**src/rtl/mem_dump_streamer.sv**
```systemverilog
// mem_dump_streamer: reads DUMP_SIZE bytes of memory from BASE_ADDR one word at a
// time and emits them as a little-endian byte stream. The stream is framed into
// SECTOR_BYTES sectors, and the final partial sector is filled with zero bytes.
module mem_dump_streamer #(
  parameter logic [31:0] BASE_ADDR    = 32'h0000_0000,
  parameter int          DUMP_SIZE    = 4096,
  parameter int          SECTOR_BYTES = 512
) (
  input  logic        clk27mhz,
  input  logic        resetn,
  input  logic        start,
  output logic        RE,
  output logic [31:0] ADDR,
  input  logic [7:0]  w_ctrl_state,
  input  logic [31:0] RDATA,
  output logic [7:0]  outbyte,
  output logic        outen,
  input  logic        outready,
  output logic        sector_last,
  output logic        BUSY,
  output logic        DONE
);
  localparam int NWORDS    = DUMP_SIZE / 4;
  localparam int WI_W      = (NWORDS > 1) ? $clog2(NWORDS) : 1;
  localparam int SC_W      = $clog2(SECTOR_BYTES);
  localparam int PAD_BYTES = (SECTOR_BYTES - (DUMP_SIZE % SECTOR_BYTES)) % SECTOR_BYTES;
  localparam logic [WI_W-1:0] LAST_WI  = WI_W'(NWORDS - 1);
  localparam logic [SC_W-1:0] PAD_INIT = SC_W'(PAD_BYTES);
  localparam logic [SC_W-1:0] SC_LAST  = SC_W'(SECTOR_BYTES - 1);

  typedef enum logic [2:0] {
    S_IDLE, S_REQ, S_ACK, S_WAIT, S_EMIT, S_PAD, S_FIN
  } state_t;

  state_t            state, state_nxt;
  logic [WI_W-1:0]   wi;      // word index
  logic [1:0]        bi;      // byte within the held word
  logic [SC_W-1:0]   sc;      // byte position inside the current sector
  logic [SC_W-1:0]   pr;      // pad bytes still owed
  logic [31:0]       hold;    // word being unpacked
  logic              done_r;
  logic              accept;

  assign accept = outen && outready;

  // State register
  always_ff @(posedge clk27mhz) begin
    if (!resetn) state <= S_IDLE;
    else         state <= state_nxt;
  end

  // Next-state logic
  always_comb begin
    state_nxt = state;
    case (state)
      S_IDLE: if (start) state_nxt = S_REQ;
      S_REQ:  if (w_ctrl_state == 8'd0) state_nxt = S_ACK;
      S_ACK:  if (w_ctrl_state != 8'd0) state_nxt = S_WAIT;
      S_WAIT: if (w_ctrl_state == 8'd0) state_nxt = S_EMIT;
      S_EMIT: begin
        if (outready && bi == 2'd3) begin
          if (wi == LAST_WI) state_nxt = (PAD_BYTES != 0) ? S_PAD : S_FIN;
          else               state_nxt = S_REQ;
        end
      end
      S_PAD:  if (outready && pr == SC_W'(1)) state_nxt = S_FIN;
      S_FIN:  state_nxt = S_IDLE;
      default: state_nxt = S_IDLE;
    endcase
  end

  // Counters, holding register and sticky completion flag
  always_ff @(posedge clk27mhz) begin
    if (!resetn) begin
      wi     <= '0;
      bi     <= '0;
      sc     <= '0;
      pr     <= PAD_INIT;
      hold   <= '0;
      done_r <= 1'b0;
    end else begin
      if (state == S_IDLE && start) begin
        wi     <= '0;
        sc     <= '0;
        pr     <= PAD_INIT;
        done_r <= 1'b0;
      end
      if (state == S_WAIT && w_ctrl_state == 8'd0) begin
        hold <= RDATA;
        bi   <= '0;
      end
      if (accept) sc <= sc + SC_W'(1);
      if (state == S_EMIT && accept) begin
        bi <= bi + 2'd1;
        if (bi == 2'd3 && wi != LAST_WI) wi <= wi + WI_W'(1);
      end
      if (state == S_PAD && accept) pr <= pr - SC_W'(1);
      // Set on the edge that accepts the final byte, so DONE is already high in FIN
      if (state_nxt == S_FIN) done_r <= 1'b1;
    end
  end

  // Outputs decoded from registered state only, so they hold steady across stalls
  always_comb begin
    RE          = (state == S_ACK);
    ADDR        = BASE_ADDR + (32'(wi) << 2);
    outen       = (state == S_EMIT) || (state == S_PAD);
    outbyte     = (state == S_EMIT) ? hold[{bi, 3'b000} +: 8] : 8'h00;
    sector_last = outen && (sc == SC_LAST);
    BUSY        = (state != S_IDLE) && (state != S_FIN);
    DONE        = done_r;
  end
endmodule

```
**config.mk**
```make
export PLATFORM = asap7
export DESIGN_NAME = mem_dump_streamer
export DESIGN_NICKNAME = d
export VERILOG_FILES = /design/src/rtl/mem_dump_streamer.sv
export SDC_FILE = /design/constraint.sdc
export NUM_CORES = 1
export LEC_CHECK = 0
export ABC_AREA = 1
export BUFFER_PORTS_ARGS = -buffer_cell BUFx2_ASAP7_75t_R
export CAP_MARGIN = 20
export CELL_PAD_IN_SITES_DETAIL_PLACEMENT = 0
export CELL_PAD_IN_SITES_GLOBAL_PLACEMENT = 1
export CORE_MARGIN = 1.5
export CORE_UTILIZATION = 40
export CORNER = BC
export CTS_BUF_LIST = BUFx8_ASAP7_75t_R
export CTS_CLUSTER_DIAMETER = 30
export DETAILED_ROUTE_END_ITERATION = 6
export PLACE_DENSITY = 0.77
export SETUP_SLACK_MARGIN = 20.0
export SLEW_MARGIN = 15
export SYNTH_ARGS = -nofsm -noshare
export SYNTH_HDL_FRONTEND = slang
export SYNTH_SLANG_ARGS = --single-unit
```
**constraint.sdc**
```tcl
# times in ps, capacitances in fF
create_clock -name clk27mhz -period 185 [get_ports clk27mhz]
set_clock_uncertainty 5 [all_clocks]
set_input_delay 18.5 -clock clk27mhz [delete_from_list [all_inputs] [get_ports clk27mhz]]
set_output_delay 18.5 -clock clk27mhz [all_outputs]
set_load 1 [all_outputs]
```
Word level (Yosys, flattened, before mapping)
Cells that the tools add are included.
Widths: inputs -> output; s select.

cells by class
  shift operators = 1
  multiplexer cells = 19
  reduce and logical (&&, ||, !) cells = 19
  equal/unequal tests = 12
  add/subtract/negate cells = 4

operators with widths
  kind                   number
  $shiftx 32x6->8        1
  $mux 10                3
  $mux 9                 3
  $mux 3                 7
  $pmux 3 s6             1
  $add 10x1->10 const B  1
  $eq 10x10->1 const B   1
  $logic_and 1x1->1      10
  $ne 10x10->1 const B   1
  $add 9x1->9 const B    1
  $eq 3x3->1 const B     3
  $eq 9x1->1 const B     1
  $eq 9x9->1 const B     1
  $sub 9x1->9 const B    1
  $logic_not 8->1        1
  $mux 8                 1
  $reduce_bool 2->1      4
  $reduce_bool 8->1      1
  $eq 3x2->1 const B     2
  $mux 2                 2
  $eq 3x1->1 const B     1
  $logic_not 3->1        1
  $ne 3x3->1 const B     1
  $reduce_bool 3->1      1
  other kinds (4)        5

storage, ports and cells
  register bits after elaboration = 66
  output and inout port bits = 45
  input bits = 44
  word-level logic and storage cells = 62

Depth between registers and ports, before layout
Gate-level depths: netlist of run 1.

  depth after elaboration = 6
  mapped depth = 9
  mapped depth without buffers = 9

Worst setup path before layout of run 1
No wires, ideal clock.

  path type = flip-flop to flip-flop
  start = reg state[1]
  end = reg wi[2]
  slack = -23.7 ps
  buffers on the path = 0
  data required time = 164.7 ps
  arrival = 188.4 ps
  library setup time = 15.3 ps
  clock period less this slack = 208.7 ps
  stages on the path, launching flop included = 10
  cell sequence = DFFHQNx1 > INVx3 > NOR2x2 > NAND2x2 > NOR3x2 > NAND2x2 > NOR2x2 > NAND2x2 > NAND2x1 > NOR2x2

between the ends
  longest elaborated chain between the ends = 5
  elaborated cells between the ends (all ways) = 10
  classes of those cells = eq/ne: 2; mux: 3; reduce/logical: 5

RTL lines
  element                   RTL line  RTL
  start: declaration        35        state_t state, state_nxt;
  start signal: assignment  49        else state <= state_nxt;
  $eq 3x3->1                107       outen = (state == S_EMIT) || (state == S_PAD);
  $logic_or 1x1->1 *        107
  named net outen           17        output logic outen,
  $logic_and 1x1->1 *       44        assign accept = outen && outready;
  $logic_and 1x1->1 *       93        if (state == S_EMIT && accept) begin
  $mux 10 *                 93
  end signal: assignment    95        if (bi == 2'd3 && wi != LAST_WI) wi <= wi + WI_W'(1);
  end: declaration          36        logic [WI_W-1:0] wi;

The timed path passes the listed nets; every way through them passes the cells marked *.
A chain may end at the register's enable or synchronous reset.

Worst setup path in the final report of run 1
  start = reg sc[1]
  end = out sector_last

between the ends
  longest elaborated chain between the ends = 2

RTL lines
  element                   RTL line  RTL
  start: declaration        38        logic [SC_W-1:0] sc;
  start signal: assignment  92        if (accept) sc <= sc + SC_W'(1);
  $eq 9x9->1                109       sector_last = outen && (sc == SC_LAST);
  $logic_and 1x1->1         109
  end: declaration          19        output logic sector_last,

Every way passes these cells.

==> results.py, run 1 <==
metrics = {
    "status": {
        "outcome": "complete, but fails checks",
        "violations": "negative setup slack",
    },
    "hold_path": {
        "hold_class": "input port to register",
        "hold_path_depth": 5,
        "min_to": "wi[1]$_SDFF_PN0_",
        "worstHoldStart": "resetn",
    },
    "floorplan": {
        "die_w_um": 14.81,
        "io_pins": 89,
        "start_util_pct": 40.79,
        "die-area_sq_um": 219.2,
        "rows": 43,
        "core_area_sq_um": 136.7,
        "die_height_um": 14.81,
    },
    "synth": {
        "ys_warn_count": 1,
        "syn_inst": 470,
        "syn-mean-instance-area_sq_um": 0.1186,
        "synth-compound-area-share_pct": 23.98,
        "yosysSeqAreaShare_pct": 34.52,
        "yosys.area_share.simple_pct": 31.22,
        "synthArstFlopShare_pct": 0,
        "synth_xor_area_share_pct": 0,
        "synthFlopType": "DFFHQNx1",
        "synthesis.area_sq_um": 55.75,
        "synth_cell_types": 31,
        "synth_comb_area_leader": "simple AND/OR/NAND/NOR gates",
        "synth-seq-cells": 66,
        "synth_adder_area_share_pct": 0,
    },
    "global_routing": {
        "grt_max_degree": 48,
        "grt_usage_pct": 7.280,
        "grt-ovfl-total": 0,
        "grt_pass1_vias": 4378,
        "grt_pass1_wl_mm": 2.029,
    },
    "detailed_routing": {
        "firstDrtPassIters": 2,
        "route.m4.wl_um": 102,
        "wl_per_cell_um": 1.765,
        "drc": 0,
        "drt-m2-wl_um": 503,
        "wl_m3_um": 633,
        "num_vias": 4504,
        "initialDrtViolationCount": 60,
        "post_drt_via_cell_ratio": 6.095,
        "drt-total-wl_mm": 1.304,
        "drtAntennaViolNets": 0,
    },
    "sta": {
        "min_period_over_period_pct": 108.0,
        "final.min_clock_period_ps": 199.7,
        "slew_violations": 0,
        "hold_viol": 0,
        "tightest_slew_ps": 73.54,
        "setup_ws_ps": -14.74,
        "whs_ps": 8.754,
        "rsz0062_at_grt": "true",
        "max_clock_freq_mhz": 5006,
        "slew_headroom_pct": 77.02,
        "setup_viol": 25,
    },
    "critical_path": {
        "worst_r2r_path_depth": 8,
        "r2r-start": "state[1]$_SDFF_PN0_",
        "required_ps": 162,
        "reg2reg_slack_ps": -3,
        "crit_path_max_incr_delay_ps": 41,
        "cp.arrival_ps": 176,
        "crit_family": "simple AND/OR/NAND/NOR gates",
        "r2r-end": "hold[30]$_SDFFE_PN0P_",
        "start_kind": "register",
        "end_kind": "output pin",
        "worstSetupPathType": "register to output pin",
        "worst-path-max-fanout": 2,
        "crit_buf_inv": 2,
        "worstPathCellList": "NOR2x1 -> NAND3x1 -> NOR2x1 -> NAND3x1 -> INVx1 -> AND4x1 -> BUFx3",
        "crit_slowest_cell": "DFFHQNx1",
    },
    "placed_design": {
        "portBuffers": 66,
        "dp_slack_ps": -3.528,
        "gp_congestion": 0.5378,
        "dpl.hpwl_um": 899.3,
    },
    "pwr": {
        "total_power_mw": 1.119,
        "power.density_nw_per_um2": 14150,
        "ir_drop_v": 0.005569,
        "p_leak_nw": 61.66,
    },
    "job": {
        "maxCapViolCount": 0,
    },
    "cells_and_area": {
        "drive_above_1_share_pct": 52.37,
        "finalNetCount": 692,
        "fill_cells": 709,
        "final_common_cell": "BUFx2",
        "n_antenna_cell": 0,
        "final_cell_mix": "BUFx2 (86), DFFHQNx1 (63), BUFx3 (57)",
        "fin_util_pct": 57.85,
        "synthToLayoutAreaGrowth_pct": 41.81,
    },
    "clocking": {
        "cts_tree": "built",
        "clk_pin_slew_ps": 12,
        "cts_root_buffer": "BUFx8",
        "clkSinkCount": 66,
        "htree_levels": 3,
        "clk_latency_ps": 40,
        "clock_path_buffers": 2,
        "cts-buffers-inserted": 9,
    },
}
how the worst max path moves through the flow:
stage                     depth (start not counted)                 from                  to
final                                             7   sc[1]$_SDFFE_PN0P_         sector_last
after global routing                              7   sc[1]$_SDFFE_PN0P_         sector_last
after CTS                                         7   sc[1]$_SDFFE_PN0P_         sector_last
after detailed placement                          6  state[1]$_SDFF_PN0_  sc[6]$_SDFFE_PN0P_
after global placement                            6  state[1]$_SDFF_PN0_  sc[6]$_SDFFE_PN0P_
after floorplan                                   9  state[1]$_SDFF_PN0_    wi[2]$_SDFF_PN0_
cells in the mapped netlist, types with 7 or more instances:
| cell | instances | area share, % |
|---|---|---|
| DFFHQNx1 | 66 | 35 |
| INVx1 | 54 | 4.2 |
| OA21x2 | 53 | 9.7 |
| AND3x1 | 49 | 7.7 |
| BUFx2 | 40 | 5.2 |
| NOR2x1 | 40 | 6.3 |
| AND2x2 | 31 | 4.9 |
| AOI21x1 | 24 | 5.0 |
| AO21x1 | 22 | 3.5 |
| NAND2x1 | 22 | 3.5 |
| OAI21x1 | 10 | 2.1 |
| AO22x1 | 8 | 1.9 |
| NAND2x2 | 7 | 1.8 |
| NOR2x2 | 7 | 1.8 |
cell type report:
cell class	instances	area, sq um	share of cell area (%)
clock inverters	7	0.4520	0.5716
repair inverters	1	0.08748	0.1106
inverters	59	2.901	3.670
repair buffers	185	17.70	22.39
tie cells	22	0.9623	1.217
clock buffers	9	1.575	1.992
multi-input cells	304	33.59	42.49
well taps	86	2.508	3.172
flip-flops and latches	66	19.29	24.40
metal layers:
metal / vias to the layer above / global-route usage [%] / part of all wire (%)
M1: 1865 / - / -
M2: 2357 / 15.41 / 39
M3: 216 / 14.69 / 49
M4: 66 / 2.113 / 7.8
M5: 0 / 3.225 / 4.9
M6: 0 / 0 / 0
M7: - / 0 / 0
cell families after synthesis:
logic type | count (synthesis)
buffers and inverters | 100
other | 1
AND/OR/NAND/NOR | 179
flip-flops | 66
AO/OA/AOI/OAI | 124
tightest hold or removal path, cell delays in order:
cell     delay [ps]
BUFx2            12
INVx1            10
NOR2x2           12
OAI21x1           6
AOI21x1           5
stage by stage:
stage          TNS [ps]  cell area, sq um  std cells
2_1_floorplan    -152.0             56.98        491
3_3_place_gp     -1.059             65.79        649
3_5_place_dp     -5.680             65.79        649
4_1_cts          -120.9             76.76        725
5_1_grt          -313.6             79.07        739
6_report         -131.7             79.07        739
sequential cells by signal, indices dropped and copies added, names as in the netlist:
register	cells
sc	9
bi	2
DONE	1
state	3
hold	32
wi	10
pr	9
repair_timing:
item                                   4_1_cts  5_1_grt
gates cloned                                 5        2
gates resized for setup                    102       21
setup endpoints to repair                   76       78
setup buffers                               23       12
endpoints found under the hold margin       32        0
hold buffers                                32        0
pin swaps                                   58       49
where the power goes:
| group | total, mW | leakage (nW) | internal, mW | switching [mW] |
|---|---|---|---|---|
| sequential | 0.544 | 11.0 | 0.541 | 0.00287 |
| combinational | 0.123 | 49.0 | 0.0640 | 0.0586 |
| clock | 0.452 | 1.65 | 0.235 | 0.218 |
| total | 1.12 | 61.7 | 0.840 | 0.279 |
(Power assumes the default switching activity.)
==> inputs of run 2 (changes only) <==
Settings changed: CTS_CLUSTER_SIZE set to 30, SKIP_CTS_REPAIR_TIMING set to 1.
==> results.py, run 2 (same netlist as run 1, synthesis figures left out) <==
metrics = {
    "global_routing": {
        "grt_max_degree": 48,
        "grt_pass1_wl_mm": 1.843,
        "grt-ovfl-total": 0,
        "grt_usage_pct": 6.631,
        "grt_pass1_vias": 3974,
    },
    "cells_and_area": {
        "drive_above_1_share_pct": 50.55,
        "regMostFlops": "hold",
        "largestRegisters": "hold x32, wi x10",
        "synthToLayoutAreaGrowth_pct": 36.98,
        "largest_reg_flops": 32,
        "final_cell_mix": "BUFx2 (86), DFFHQNx1 (63), BUFx3 (59)",
        "fin_area_sq_um": 76.37,
        "fin_util_pct": 55.88,
        "final_common_cell": "BUFx2",
        "fill_cells": 728,
        "finalNetCount": 678,
        "n_antenna_cell": 0,
    },
    "critical_path": {
        "crit_path_start": "sc[1]$_SDFFE_PN0P_",
        "worst_r2r_path_depth": 8,
        "start_kind": "register",
        "cp.arrival_ps": 189,
        "worstSetupPathType": "register to output pin",
        "end_kind": "output pin",
        "r2r-end": "pr[2]$_SDFFE_PN0P_",
        "r2r-start": "state[2]$_SDFF_PN0_",
        "worst-path-max-fanout": 4,
        "reg2reg_slack_ps": -5,
        "required_ps": 162,
        "crit_end": "sector_last",
    },
    "pwr": {
        "clock_power_share_pct": 40.9,
        "power_frac_comb_pct": 9.8,
        "p_int_mw": 0.8298,
        "p_leak_nw": 57.54,
        "seqPwrFrac_pct": 49.3,
        "power.density_nw_per_um2": 14440,
        "p_sw_mw": 0.2727,
        "switching_share_pct": 24.73,
        "ir_drop_v": 0.005548,
    },
    "placed_design": {
        "placed_area_sq_um": 65.79,
        "dpl.hpwl_um": 899.3,
        "portBuffers": 66,
        "gp_congestion": 0.5378,
    },
    "floorplan": {
        "start_util_pct": 40.79,
        "rows": 43,
        "die_height_um": 14.81,
        "die-area_sq_um": 219.2,
        "die_w_um": 14.81,
        "core_area_sq_um": 136.7,
        "io_pins": 89,
    },
    "sta": {
        "tns_ps": -182.1,
        "setup_viol": 17,
        "whs_ps": 9.227,
        "rsz0062_at_grt": "true",
        "setup_ws_ps": -27.94,
        "final.min_clock_period_ps": 212.9,
        "hold_viol": 0,
        "slew_violations": 0,
        "max_clock_freq_mhz": 4696,
        "slew_headroom_pct": 78.19,
        "tightest_slew_ps": 69.80,
        "min_period_over_period_pct": 115.1,
    },
    "clocking": {
        "clkSinkCount": 66,
        "clk_pin_slew_ps": 13,
        "htree_levels": 3,
        "clock_path_buffers": 2,
        "cts_root_buffer": "BUFx8",
        "cts_tree": "built",
        "cts-buffers-inserted": 9,
        "clk_latency_ps": 40,
    },
    "detailed_routing": {
        "post_drt_via_cell_ratio": 6.099,
        "firstDrtPassIters": 2,
        "drtAntennaViolNets": 0,
        "wl_per_cell_um": 1.726,
        "num_vias": 4422,
        "drc": 0,
        "drt-total-wl_mm": 1.251,
        "initialDrtViolationCount": 74,
    },
    "status": {
        "outcome": "complete, but fails checks",
        "violations": "negative setup slack",
    },
    "hold_path": {
        "hold_class": "input port to register",
        "hold_path_depth": 4,
    },
    "job": {
        "maxCapViolCount": 0,
    },
}
run 2: critical path, stage by stage, from the launching register on:
cell and delay, ps:
DFFHQNx1 41, NOR2x1 17, NAND3x1 16, NOR2x1 16, NAND3x1 25, INVx1 8
AND4x1 12, BUFx3 12
run 2: final cells by class:
type / instances / area, sq um / share of cell area, %
tie: 22 / 0.9623 / 1.260
clock buffer: 9 / 1.575 / 2.062
tap: 86 / 2.508 / 3.284
clock inverter: 7 / 0.4520 / 0.5918
timing repair buffer: 171 / 15.34 / 20.08
sequential: 66 / 19.29 / 25.26
timing repair inverter: 1 / 0.08748 / 0.1145
inverter: 59 / 2.872 / 3.761
multi-input combinational: 304 / 33.29 / 43.59
run 2: worst min path at each step:
stage | from | end | slack, ps
after detailed placement | sc[3]$_SDFFE_PN0P_ | sc[3]$_SDFFE_PN0P_ | 41
after global routing | RDATA[2] | hold[2]$_SDFFE_PN0P_ | 7
after floorplan | RDATA[0] | hold[0]$_SDFFE_PN0P_ | 28
final | RDATA[26] | hold[26]$_SDFFE_PN0P_ | 9
after global placement | RDATA[27] | hold[27]$_SDFFE_PN0P_ | 40
after CTS | RDATA[18] | hold[18]$_SDFFE_PN0P_ | -4
run 2: power groups by stage:
stage               Clock (mW)  Combinational [mW]  Sequential (mW)
floorplan                    0              0.0580            0.560
global route             0.471               0.113            0.543
detailed placement           0              0.0884            0.560
global placement             0              0.0883            0.560
CTS                      0.455              0.0887            0.543
finish                   0.451               0.108            0.544
run 2: per-layer routing:
metal | wire (um) | part of all wire [%] | global-route usage [%]
M2 | 496 | 40 | 14.53
M3 | 595 | 48 | 12.52
M4 | 93 | 7.4 | 2.279
M5 | 65 | 5.2 | 3.167
M6 | 0 | 0 | 0
M7 | 0 | 0 | 0
run 2: stage by stage:
stage,worst slack (ps),std cells,power (mW)
global route,-37.97,725,1.128
CTS,-39.45,665,1.087
detailed placement,-3.528,649,0.6482
global placement,-1.059,649,0.6481
finish,-27.94,725,1.103
floorplan,-21.10,491,0.6183
==> inputs of run 3 (changes only) <==
Settings changed: RECOVER_POWER set to 50.
==> results.py, run 3 (same netlist as run 1, synthesis figures left out) <==
metrics = {
    "sta": {
        "tightest_slew_ps": 69.76,
        "min_period_over_period_pct": 115.1,
        "slew_headroom_pct": 78.20,
        "whs_ps": 9.219,
        "slew_violations": 0,
        "rsz0062_at_grt": "true",
        "final.min_clock_period_ps": 213.0,
        "setup_viol": 16,
        "max_clock_freq_mhz": 4696,
        "setup_ws_ps": -27.95,
        "hold_viol": 0,
    },
    "floorplan": {
        "io_pins": 89,
        "die_height_um": 14.81,
        "core_area_sq_um": 136.7,
        "die-area_sq_um": 219.2,
        "rows": 43,
        "die_w_um": 14.81,
        "start_util_pct": 40.79,
    },
    "pwr": {
        "ir_drop_v": 0.005544,
        "power_frac_comb_pct": 9.8,
        "p_sw_mw": 0.2726,
        "power.density_nw_per_um2": 14440,
        "p_int_mw": 0.8298,
        "switching_share_pct": 24.73,
        "clock_power_share_pct": 40.9,
        "p_leak_nw": 57.44,
        "seqPwrFrac_pct": 49.3,
    },
    "critical_path": {
        "worstPathCellList": "NOR2x1 -> NAND3x1 -> NOR2x1 -> NAND3x1 -> INVx1 -> AND4x1 -> BUFx3",
        "crit_family": "simple AND/OR/NAND/NOR gates",
        "required_ps": 162,
        "worstSetupPathType": "register to output pin",
        "crit_slowest_cell": "DFFHQNx1",
        "crit_path_max_incr_delay_ps": 41,
        "crit_path_start": "sc[1]$_SDFFE_PN0P_",
        "crit_buf_inv": 2,
        "end_kind": "output pin",
        "start_kind": "register",
        "worst-path-max-fanout": 4,
        "cp.arrival_ps": 189,
        "r2r-start": "state[2]$_SDFF_PN0_",
    },
    "detailed_routing": {
        "drc": 0,
        "firstDrtPassIters": 2,
        "drtAntennaViolNets": 0,
        "route.m4.wl_um": 92,
        "drt-m2-wl_um": 498,
        "initialDrtViolationCount": 74,
        "drt-total-wl_mm": 1.252,
        "wl_per_cell_um": 1.727,
        "num_vias": 4421,
        "post_drt_via_cell_ratio": 6.098,
        "wl_m3_um": 596,
    },
    "clocking": {
        "clock_path_buffers": 2,
        "htree_levels": 3,
        "cts_root_buffer": "BUFx8",
        "clk_pin_slew_ps": 13,
        "clkSinkCount": 66,
        "cts-buffers-inserted": 9,
        "cts_tree": "built",
        "clk_latency_ps": 40,
    },
    "cells_and_area": {
        "synthToLayoutAreaGrowth_pct": 36.92,
        "largest_reg_flops": 32,
        "n_antenna_cell": 0,
        "drive_above_1_share_pct": 50.55,
        "fill_cells": 728,
        "largestRegisters": "hold x32, wi x10",
        "instances_no_fill": 725,
        "final_common_cell": "BUFx2",
        "regMostFlops": "hold",
        "final_cell_mix": "BUFx2 (88), DFFHQNx1 (63), BUFx3 (57)",
        "finalNetCount": 678,
    },
    "hold_path": {
        "hold_class": "input port to register",
        "worstHoldStart": "RDATA[26]",
    },
    "status": {
        "violations": "negative setup slack",
        "outcome": "complete, but fails checks",
    },
    "placed_design": {
        "dpl.hpwl_um": 899.3,
        "dp_slack_ps": -3.528,
        "portBuffers": 66,
        "gp_congestion": 0.5378,
        "dp_cells": 649,
    },
    "global_routing": {
        "grt-ovfl-total": 0,
        "grt_usage_pct": 6.631,
        "grt_pass1_vias": 3974,
        "grt_max_degree": 48,
        "grt_pass1_wl_mm": 1.843,
    },
    "job": {
        "maxCapViolCount": 0,
    },
}
run 3: changes by cell type in the layout (fill, tap and decap cells not counted):
| cell | change |
|---|---|
| BUFx3 | -2 |
| BUFx2 | +2 |
run 3: cell type report:
cell class | count | area [sq um] | share of cell area (%)
flip-flops and latches | 66 | 19.29 | 25.27
clock buffers | 9 | 1.575 | 2.063
inverters | 59 | 2.872 | 3.762
repair inverters | 1 | 0.08748 | 0.1146
repair buffers | 171 | 15.31 | 20.05
clock inverters | 7 | 0.4520 | 0.5921
multi-input cells | 304 | 33.29 | 43.60
tie cells | 22 | 0.9623 | 1.261
well taps | 86 | 2.508 | 3.285
run 3: stage by stage:
step	power, mW	area (sq um)	util [%]	TNS, ps
final	1.102	76.34	55.86	-182.0
after global routing	1.128	76.34	55.86	-352.7
after CTS	1.087	67.81	49.62	-371.0
after detailed placement	0.6482	65.79	48.13	-5.680
after global placement	0.6481	65.79	48.13	-1.059
after floorplan	0.6183	56.98	-	-152.0
run 3: worst reg2reg max path, stage by stage (launching register included):
cell      delay, ps
DFFHQNx2         47
BUFx3            18
NOR2x2           11
NAND2x2          17
NOR2x2           17
BUFx6f           20
AND2x4           14
OR3x1            20
AOI21x1           9
run 3: power by group through the flow:
stage	Sequential, mW	Combinational, mW	Clock (mW)
after floorplan	0.560	0.0580	0
after global placement	0.560	0.0883	0
after detailed placement	0.560	0.0884	0
after CTS	0.543	0.0887	0.455
after global routing	0.543	0.113	0.471
final	0.544	0.108	0.451
run 3: layer usage:
metal,vias to the layer above,global-route usage [%],share of wire (%)
M1,1837,-,-
M2,2309,14.53,40
M3,211,12.52,48
M4,64,2.279,7.3
M5,0,3.167,5.2
M6,0,0,0
M7,-,0,0
run 3: final timing paths:
check,end,slack [ps],depth (start not counted)
worst max-delay path,sector_last,-28,7
worst min-delay path,hold[26]$_SDFFE_PN0P_,9,4
worst max register to register,pr[2]$_SDFFE_PN0P_,-5,8
worst min register to register,sc[3]$_SDFFE_PN0P_,41,2
